[src/rtl/datapath_param.sv]
// datapath_param: bus-based CPU datapath. It has an index-addressed register file, PC, HI, LO,
// MDR, Y and Z (ZHI/ZLO) registers around one shared bus. The ALU takes A = Y and B = bus.
// Optional feature macro: DATAPATH_MULDIV_EN. When it is defined, a sequential signed
// multiply/divide unit is added, with a start/busy/done handshake.
module datapath_param #(
    parameter int unsigned WIDTH = 32,
    parameter int unsigned NREGS = 16
) (
    input  logic                     clk,
    input  logic                     clr,
    input  logic [WIDTH-1:0]         mdatain,
    input  logic                     readMDR,
    input  logic                     MDRin,
    input  logic                     reg_in_en,
    input  logic [$clog2(NREGS)-1:0] reg_in_idx,
    input  logic                     reg_out_en,
    input  logic [$clog2(NREGS)-1:0] reg_out_idx,
    input  logic                     Yin,
    input  logic                     PCin,
    input  logic                     HIin,
    input  logic                     LOin,
    input  logic                     HIout,
    input  logic                     LOout,
    input  logic                     ZHIout,
    input  logic                     ZLOout,
    input  logic                     PCout,
    input  logic                     MDRout,
    input  logic [3:0]               op,
    input  logic                     start,
    output logic                     busy,
    output logic                     done,
    output logic [WIDTH-1:0]         busMuxOut,
    output logic [WIDTH-1:0]         PC,
    output logic [WIDTH-1:0]         MDR,
    output logic [WIDTH-1:0]         HI,
    output logic [WIDTH-1:0]         LO,
    output logic [WIDTH-1:0]         Y,
    output logic [WIDTH-1:0]         ZHI,
    output logic [WIDTH-1:0]         ZLO,
    output logic [WIDTH*NREGS-1:0]   rf_dbg
);

    localparam int unsigned IW = $clog2(NREGS);
    localparam int unsigned SW = $clog2(WIDTH);

    localparam logic [3:0] OP_ADD  = 4'd0;
    localparam logic [3:0] OP_SUB  = 4'd1;
    localparam logic [3:0] OP_AND  = 4'd2;
    localparam logic [3:0] OP_OR   = 4'd3;
    localparam logic [3:0] OP_NOT  = 4'd4;
    localparam logic [3:0] OP_NEG  = 4'd5;
    localparam logic [3:0] OP_SHL  = 4'd6;
    localparam logic [3:0] OP_SHR  = 4'd7;
    localparam logic [3:0] OP_SHRA = 4'd8;
    localparam logic [3:0] OP_ROL  = 4'd9;
    localparam logic [3:0] OP_ROR  = 4'd10;

    logic [WIDTH-1:0] rf [NREGS];
    logic [WIDTH-1:0] rf_sel;
    logic [WIDTH-1:0] alu_res;
    logic [SW-1:0]    shamt;
    logic             single_go;

    // Flat debug view of the register file, R0 in the LSBs
    for (genvar g = 0; g < NREGS; g++) begin : g_dbg
        assign rf_dbg[g*WIDTH +: WIDTH] = rf[g];
    end

    // Register file read port
    always_comb begin
        rf_sel = '0;
        for (int i = 0; i < NREGS; i++) begin
            if (reg_out_idx == IW'(i)) rf_sel = rf[i];
        end
    end

    // Shared bus, fixed priority with the register file first
    always_comb begin
        if (reg_out_en)  busMuxOut = rf_sel;
        else if (HIout)  busMuxOut = HI;
        else if (LOout)  busMuxOut = LO;
        else if (ZHIout) busMuxOut = ZHI;
        else if (ZLOout) busMuxOut = ZLO;
        else if (PCout)  busMuxOut = PC;
        else if (MDRout) busMuxOut = MDR;
        else             busMuxOut = '0;
    end

    // Register file write port
    always_ff @(posedge clk) begin
        for (int i = 0; i < NREGS; i++) begin
            if (clr) rf[i] <= '0;
            else if (reg_in_en && reg_in_idx == IW'(i)) rf[i] <= busMuxOut;
        end
    end

    // Special registers loaded from the bus (MDR may instead load memory data)
    always_ff @(posedge clk) begin
        if (clr) begin
            PC  <= '0;
            HI  <= '0;
            LO  <= '0;
            Y   <= '0;
            MDR <= '0;
        end else begin
            if (PCin)  PC  <= busMuxOut;
            if (HIin)  HI  <= busMuxOut;
            if (LOin)  LO  <= busMuxOut;
            if (Yin)   Y   <= busMuxOut;
            if (MDRin) MDR <= readMDR ? mdatain : busMuxOut;
        end
    end

    assign shamt = busMuxOut[SW-1:0];

    // Single-cycle ALU; a shift by zero makes the complementary rotate term vanish
    always_comb begin
        alu_res = '0;
        case (op)
            OP_ADD:  alu_res = Y + busMuxOut;
            OP_SUB:  alu_res = Y - busMuxOut;
            OP_AND:  alu_res = Y & busMuxOut;
            OP_OR:   alu_res = Y | busMuxOut;
            OP_NOT:  alu_res = ~busMuxOut;
            OP_NEG:  alu_res = -busMuxOut;
            OP_SHL:  alu_res = Y << shamt;
            OP_SHR:  alu_res = Y >> shamt;
            OP_SHRA: alu_res = $signed(Y) >>> shamt;
            OP_ROL:  alu_res = (Y << shamt) | (Y >> (WIDTH - 32'(shamt)));
            OP_ROR:  alu_res = (Y >> shamt) | (Y << (WIDTH - 32'(shamt)));
            default: alu_res = '0;
        endcase
    end

`ifdef DATAPATH_MULDIV_EN
    localparam logic [3:0] OP_MUL = 4'd11;
    localparam logic [3:0] OP_DIV = 4'd12;

    typedef enum logic [1:0] {S_IDLE, S_ITER, S_FIX} state_t;

    state_t             state, state_n;
    logic               is_seq_op, seq_go;
    logic               is_div, neg_q;
    logic [WIDTH-1:0]   a_q, m, mag_a, mag_b;
    logic [2*WIDTH-1:0] acc, acc_step, prod;
    logic [SW-1:0]      cnt;
    logic [WIDTH:0]     mul_sum, div_sh, div_diff;
    logic [WIDTH-1:0]   fix_hi, fix_lo, quo, rem;

    assign is_seq_op = (op == OP_MUL) || (op == OP_DIV);
    assign seq_go    = start && (state == S_IDLE) && is_seq_op;
    assign single_go = start && (state == S_IDLE) && !is_seq_op;
    assign mag_a     = Y[WIDTH-1] ? -Y : Y;
    assign mag_b     = busMuxOut[WIDTH-1] ? -busMuxOut : busMuxOut;

    // Sequencer state register; busy mirrors the next state
    always_ff @(posedge clk) begin
        if (clr) begin
            state <= S_IDLE;
            busy  <= 1'b0;
        end else begin
            state <= state_n;
            busy  <= (state_n != S_IDLE);
        end
    end

    // Sequencer next state
    always_comb begin
        state_n = state;
        case (state)
            S_IDLE:  if (seq_go) state_n = S_ITER;
            S_ITER:  if (cnt == '0) state_n = S_FIX;
            S_FIX:   state_n = S_IDLE;
            default: state_n = S_IDLE;
        endcase
    end

    // One shift-add or restoring-subtract step on the magnitudes
    always_comb begin
        mul_sum  = {1'b0, acc[2*WIDTH-1:WIDTH]} + (acc[0] ? {1'b0, m} : '0);
        div_sh   = {acc[2*WIDTH-1:WIDTH], acc[WIDTH-1]};
        div_diff = div_sh - {1'b0, m};
        if (!is_div)
            acc_step = {mul_sum, acc[WIDTH-1:1]};
        else if (div_diff[WIDTH])
            acc_step = {div_sh[WIDTH-1:0], acc[WIDTH-2:0], 1'b0};
        else
            acc_step = {div_diff[WIDTH-1:0], acc[WIDTH-2:0], 1'b1};
    end

    // Operand capture and iteration; acc is {rem, quotient} for DIV, the product for MUL
    always_ff @(posedge clk) begin
        if (clr) begin
            acc    <= '0;
            m      <= '0;
            a_q    <= '0;
            is_div <= 1'b0;
            neg_q  <= 1'b0;
            cnt    <= '0;
        end else if (seq_go) begin
            is_div <= (op == OP_DIV);
            neg_q  <= Y[WIDTH-1] ^ busMuxOut[WIDTH-1];
            a_q    <= Y;
            m      <= (op == OP_DIV) ? mag_b : mag_a;
            acc    <= (op == OP_DIV) ? {{WIDTH{1'b0}}, mag_a} : {{WIDTH{1'b0}}, mag_b};
            cnt    <= SW'(WIDTH - 1);
        end else if (state == S_ITER) begin
            acc <= acc_step;
            cnt <= cnt - SW'(1);
        end
    end

    // Sign fix; a zero divisor yields all-ones quotient and the dividend as remainder
    always_comb begin
        prod   = neg_q ? -acc : acc;
        quo    = neg_q ? -acc[WIDTH-1:0] : acc[WIDTH-1:0];
        rem    = a_q[WIDTH-1] ? -acc[2*WIDTH-1:WIDTH] : acc[2*WIDTH-1:WIDTH];
        fix_hi = prod[2*WIDTH-1:WIDTH];
        fix_lo = prod[WIDTH-1:0];
        if (is_div) begin
            if (m == '0) begin
                fix_lo = '1;
                fix_hi = a_q;
            end else begin
                fix_lo = quo;
                fix_hi = rem;
            end
        end
    end
`else
    assign single_go = start;
    assign busy      = 1'b0;
`endif

    // Z registers and done pulse
    always_ff @(posedge clk) begin
        if (clr) begin
            ZHI  <= '0;
            ZLO  <= '0;
            done <= 1'b0;
        end else begin
            done <= 1'b0;
            if (single_go) begin
                ZLO  <= alu_res;
                ZHI  <= '0;
                done <= 1'b1;
            end
`ifdef DATAPATH_MULDIV_EN
            else if (state == S_FIX) begin
                ZLO  <= fix_lo;
                ZHI  <= fix_hi;
                done <= 1'b1;
            end
`endif
        end
    end

endmodule

[config.mk]
export PLATFORM = ihp-sg13g2
export DESIGN_NAME = datapath_param
export DESIGN_NICKNAME = d
export VERILOG_FILES = /design/src/rtl/datapath_param.sv
export SDC_FILE = /design/constraint.sdc
export NUM_CORES = 2
export LEC_CHECK = 0
export BUFFER_PORTS_ARGS = -buffer_cell sg13g2_buf_4
export CORE_MARGIN = 20
export CORE_UTILIZATION = 50
export DETAILED_ROUTE_END_ITERATION = 7
export PLACE_DENSITY = 0.82
export SLEW_MARGIN = 20
export SYNTH_ARGS = -nofsm -noshare
export SYNTH_HDL_FRONTEND = slang
export SYNTH_SLANG_ARGS = --single-unit
[constraint.sdc]
create_clock -name clk -period 12.8 [get_ports clk]
set_input_delay 0.64 -clock clk [delete_from_list [all_inputs] [get_ports clk]]
set_output_delay 0.64 -clock clk [all_outputs]
set_load 0.02 [all_outputs]
* Word-level counts from Yosys, hierarchy flattened *
Memories as Yosys holds them, arrays and structs flattened.
Index checks and enable logic that the tools add are counted.

cells by class
  add/subtract/negate cells = 4
  equal/unequal tests = 40
  shift-type cells = 5
  mux-type cells = 92
  bitwise logic cells = 21
  reductions and logical operators = 19

operators by type and width
  operator                                             count
  2-to-1 mux 32 bit                                    40
  case mux 32 bit (11 select lines)                    1
  bitwise OR 32 bit                                    3
  equality test 4 bit, second input constant           19
  2-to-1 mux 1 bit                                     51
  equality test 4 x 3 -> 1 bit, second input constant  12
  adder 32 bit                                         1
  bitwise AND 32 bit                                   1
  negation 32 bit                                      1
  NOT 32 bit                                           1
  << shifter 32 x 32 -> 32 bit                         1
  << shifter 32 x 5 -> 32 bit                          1
  >> shifter 32 x 32 -> 32 bit                         1
  >> shifter 32 x 5 -> 32 bit                          1
  >>> shifter 32 x 5 -> 32 bit                         1
  subtractor 32 bit                                    1
  equality test 4 x 2 -> 1 bit, second input constant  6
  logical AND 1 bit                                    16
  bitwise OR 1 bit                                     16
  equality test 4 x 1 -> 1 bit, second input constant  3
  zero test 4 bit                                      3
  subtractor 6 x 5 -> 7 bit, first input constant      1

word-level totals
  register bits = 193
  memory bits (writable) = 512
  input port bits = 61
  output and inout port bits = 770
  memories = 1

memory list
  memory  depth  bits a word  rd ports  clocked after Yosys merged registers in  wr ports  RTL line  source
  rf      16     32           16        0                                        16        58        logic [WIDTH-1:0] rf [NREGS];

* Logic depth before layout (Yosys ltp) *
  word-level depth = 22
  mapped depth = 39
  mapped depth without buffers = 28

* Worst setup path before layout *
OpenSTA, ideal clock, no wires.

  path type = input port to flip-flop
  start point = input reg_out_idx[1]
  end point = register ZLO[28]
  library setup time = 0.119 ns
  arrival time = 4.440 ns
  required time = 12.681 ns
  slack = 8.241 ns
  stages = 38
  path buffers = 12
  cell sequence = buf_8 -> buf_16 -> buf_16 -> or2_1 -> buf_2 -> o21ai_1 -> a221oi_1 -> nand4_1 -> buf_8 -> nand2_2 -> nor4_2 -> or4_1 -> buf_8 -> a221oi_1 -> buf_4 -> o21ai_1 -> a21oi_2 -> o21ai_1 -> [... 2 more ...] -> nand3_1 -> a221oi_1 -> buf_4 -> nand2_1 -> a221oi_1 -> a221oi_1 -> buf_2 -> o21ai_1 -> a22oi_1 -> or3_2 -> buf_8 -> o21ai_1 -> buf_4 -> a22oi_1 -> nor3_2 -> mux2_1 -> or4_1 -> nand3_1

between the ends
  longest elaborated chain between the ends = 22

RTL lines
  what                                                                                 RTL line  source
  start, declared                                                                      17        input logic [$clog2(NREGS)-1:0] reg_out_idx,
  zero test 4 bit                                                                      73        if (reg_out_idx == IW'(i)) rf_sel = rf[i];
  2-to-1 mux 32 bit (15 in a row)                                                      73
  2-to-1 mux 32 bit (*)                                                                73
  2-to-1 mux 32 bit (*)                                                                79        if (reg_out_en) busMuxOut = rf_sel;
  subtractor 6 x 5 -> 7 bit                                                            129, 130
  << shifter 32 x 32 -> 32 bit / >> shifter 32 x 32 -> 32 bit (equally long branches)  130, 129
  bitwise OR 32 bit, on equally long branches                                          130, 129
  case mux 32 bit (11 select lines) (*)                                                119       case (op)
  end signal, assigned                                                                 244       ZLO <= alu_res;
  end, declared                                                                        39        output logic [WIDTH-1:0] ZLO,

Every way passes the cells marked *; elsewhere a longest branch is shown, timed or not.
A chain may end at the register's enable or synchronous reset.

* Worst setup path after layout *
  start point = input reg_out_idx[0]
  end point = register ZLO[29]

The elaborated chain is that of the path after synthesis.

==> results.cfg <==
[sta]
rsz0062_at_grt = false
layout_min_cycle_time_ps = 6220
finalCritPeriodShare_pct = 48.6
slew_headroom_pct = 63.4
finalHoldViolations = 0
setup-tns-final_ps = 0
setup-violations-final = 0
fmax_ghz = 0.161
drv_fanout = 1
finClkSkew_ps = 39.4
drv_slew = 0
setup_slack_ps = 6580
tightest_slew_ps = 917

[global_route]
track_usage_pct = 19.0
grt_pass1_vias = 48400
antenna_found_initial = 0
grt_pass1_wl_mm = 422
overflow = 0
grt_max_degree = 17

[worst_setup_path]
critPathKind = input pin to flip-flop
endpoint_kind = flip-flop
path_buf_inv = 6
cp-start-kind = input pin
crit_arrival_ps = 6460
crit_family = simple AND/OR/NAND/NOR gates
cpMaxStageDelayCell = nand4_1
cpPeakStageDelay_ps = 390
crit_top_cell = a221oi_1
crit_required_ps = 13040
crit_path_max_fanout = 8

[clock_tree]
clock_sinks = 705
cts_hold_buf = 0
clock-root-buffer = buf_16
cts_buffer_depth = 3
clkTransAtPathRegs_ps = 30
cts_tree = built
insertion_delay_ps = 370
htree_levels = 4
numCtsBuffers = 106
ctsResizeCount = 0
cts_setup_buffers = 0

[route]
via_count = 53600
ant_nets = 0
wl_mm = 305
wl_per_cell_um = 40.9
drc_errors = 0
initialDrtViolationCount = 6584
via_per_inst = 7.18
dr.pass1.iters = 5

[layout]
post-route-util_pct = 63.8
multi_input_comb_area_mm2 = 0.0404
final_net_count = 7517
syn_to_final_growth_pct = 26.1
n_fill_cell = 8271
layout-drive-gt1-share_pct = 12.9
final_common_cell = o21ai_1
antenna_cells = 0
final_cell_mix = 924 x o21ai_1, 797 x buf_4, 783 x buf_1
seq_area_mm2 = 0.0345

[floorplanning]
core_mm2 = 0.162
start_util_pct = 50.6
nWellTaps = 0
die-height_um = 445
die_area_mm2 = 0.198
rows = 106
ioPinCount = 831
dieWidth_um = 445

[synthesis]
ys_warn_count = 1
yosys.cell_types.count = 44
ys_seq_elements = 705
yosysSeqAreaShare_pct = 42.1
synth_area_leaders = dfrbpq_1 42%, o21ai_1 10%, nand3_1 7.0%, nand2_1 5.9%, buf_1 5.5%
synthesis.area_mm2 = 0.0820
yosysTopAreaCellShare_pct = 42.1
yosysTopAreaCell = dfrbpq_1
syn_inst = 5780
avgSynthCellArea_um2 = 14.2

[placed_design]
pre_cts_ws_ps = 6440
place.gp.congestion = 0.715
port_buffers = 797
dp_hpwl_mm = 253

[power]
ir_drop_v = 0.00275
sw_frac_of_total_pct = 21.8
pwr-share-seq_pct = 52.7
power_frac_comb_pct = 13.2
power.switching_uw = 1280
power.density_mw_per_mm2 = 56.7
clkPwrFrac_pct = 34.1
p_int_uw = 4580
power.leakage_uw = 4.38

[min_path]
hold_path.class = flip-flop to flip-flop

[job]
max_cap_viol_count = 0

[status]
status = complete, but fails checks
violations = max-fanout violations
==> cell families after synthesis <==
kind of cell / count (synthesis) / synth area share [%]
buf+inv: 859 / 8.57
simple gates: 2197 / 22.8
flops: 705 / 42.1
xor+xnor: 103 / 1.82
compound gates: 1776 / 21.3
mux: 138 / 3.35
other cells: 2 / 0.0177
==> power by group through the flow <==
stage | clock [uW] | sequential [uW] | combinational, uW
3_5_place_dp | 0 | 3110 | 737
3_3_place_gp | 0 | 3110 | 726
4_1_cts | 1970 | 3090 | 741
2_1_floorplan | 0 | 3110 | 460
5_1_grt | 2050 | 3090 | 816
6_report | 2000 | 3090 | 775
==> worst register-to-register path: cells and delay by family, from the launching register on <==
family          cells  stage delay, ps
compound gates     10            1810
xor+xnor            1             120
buf+inv             1              50
flops               1             250
mux                 1             150
simple gates       14            2730
==> cell usage after synthesis, drive strengths merged <==
master,count
o21ai,924
buf,748
dfrbpq,705
nand2,673
nand3,636
a21oi,374
nor2,367
a22oi,329
mux2,126
nand2b,116
inv,111
a221oi,105
nor2b,105
xnor2,93
nand4,76
nor3,62
a21o,44
and2,42
or3,36
or2,24
nor4,23
nand3b,15
and3,13
mux4,12
xor2,10
and4,5
or4,4
tiehi,1
tielo,1
==> stage by stage <==
step | area (um2) | total power, uW | hold slack [ps] | instances
2_1_floorplan | 87300 | 3570 | 336 | 6516
3_3_place_gp | 98200 | 3840 | 293 | 7348
3_5_place_dp | 98200 | 3850 | 301 | 7348
4_1_cts | 103000 | 5800 | 308 | 7463
5_1_grt | 103000 | 5960 | 239 | 7463
6_report | 103000 | 5860 | 309 | 7463
==> path summary, 6_finish.rpt <==
path                  startpoint         to  slack (ps)  cells after the start
hold / removal         rf[0][67]  rf[0][67]         310                      2
setup / recovery  reg_out_idx[0]    ZLO[29]        6580                     32
setup reg to reg      rf[1][224]    ZLO[29]        7580                     27
hold reg to reg        rf[0][67]  rf[0][67]         310                      2
==> sequential cells by signal, indices dropped and copies added, names as in the netlist <==
name and count:
ZLO 32, PC 32, done 1, HI 32
MDR 32, rf 512, LO 32, Y 32
==> layer usage <==
layer | wire length, um | vias to the layer above | GRT usage (%)
Metal1 | - | 23500 | -
Metal2 | 123000 | 24700 | 41.4
Metal3 | 139000 | 4808 | 32.0
Metal4 | 35300 | 562 | 2.54
Metal5 | 7490 | - | 0.921
==> final cells by class <==
cell class	count	share of cell area, %
Tie cell	738	5.18
Sequential cell	705	33.4
Inverter	111	0.632
Timing Repair Buffer	1580	16.7
Clock inverter	1	0.0105
Clock buffer	114	4.98
Multi-Input combinational cell	4214	39.1
No activity file was read; power rests on OpenSTA's default activity.
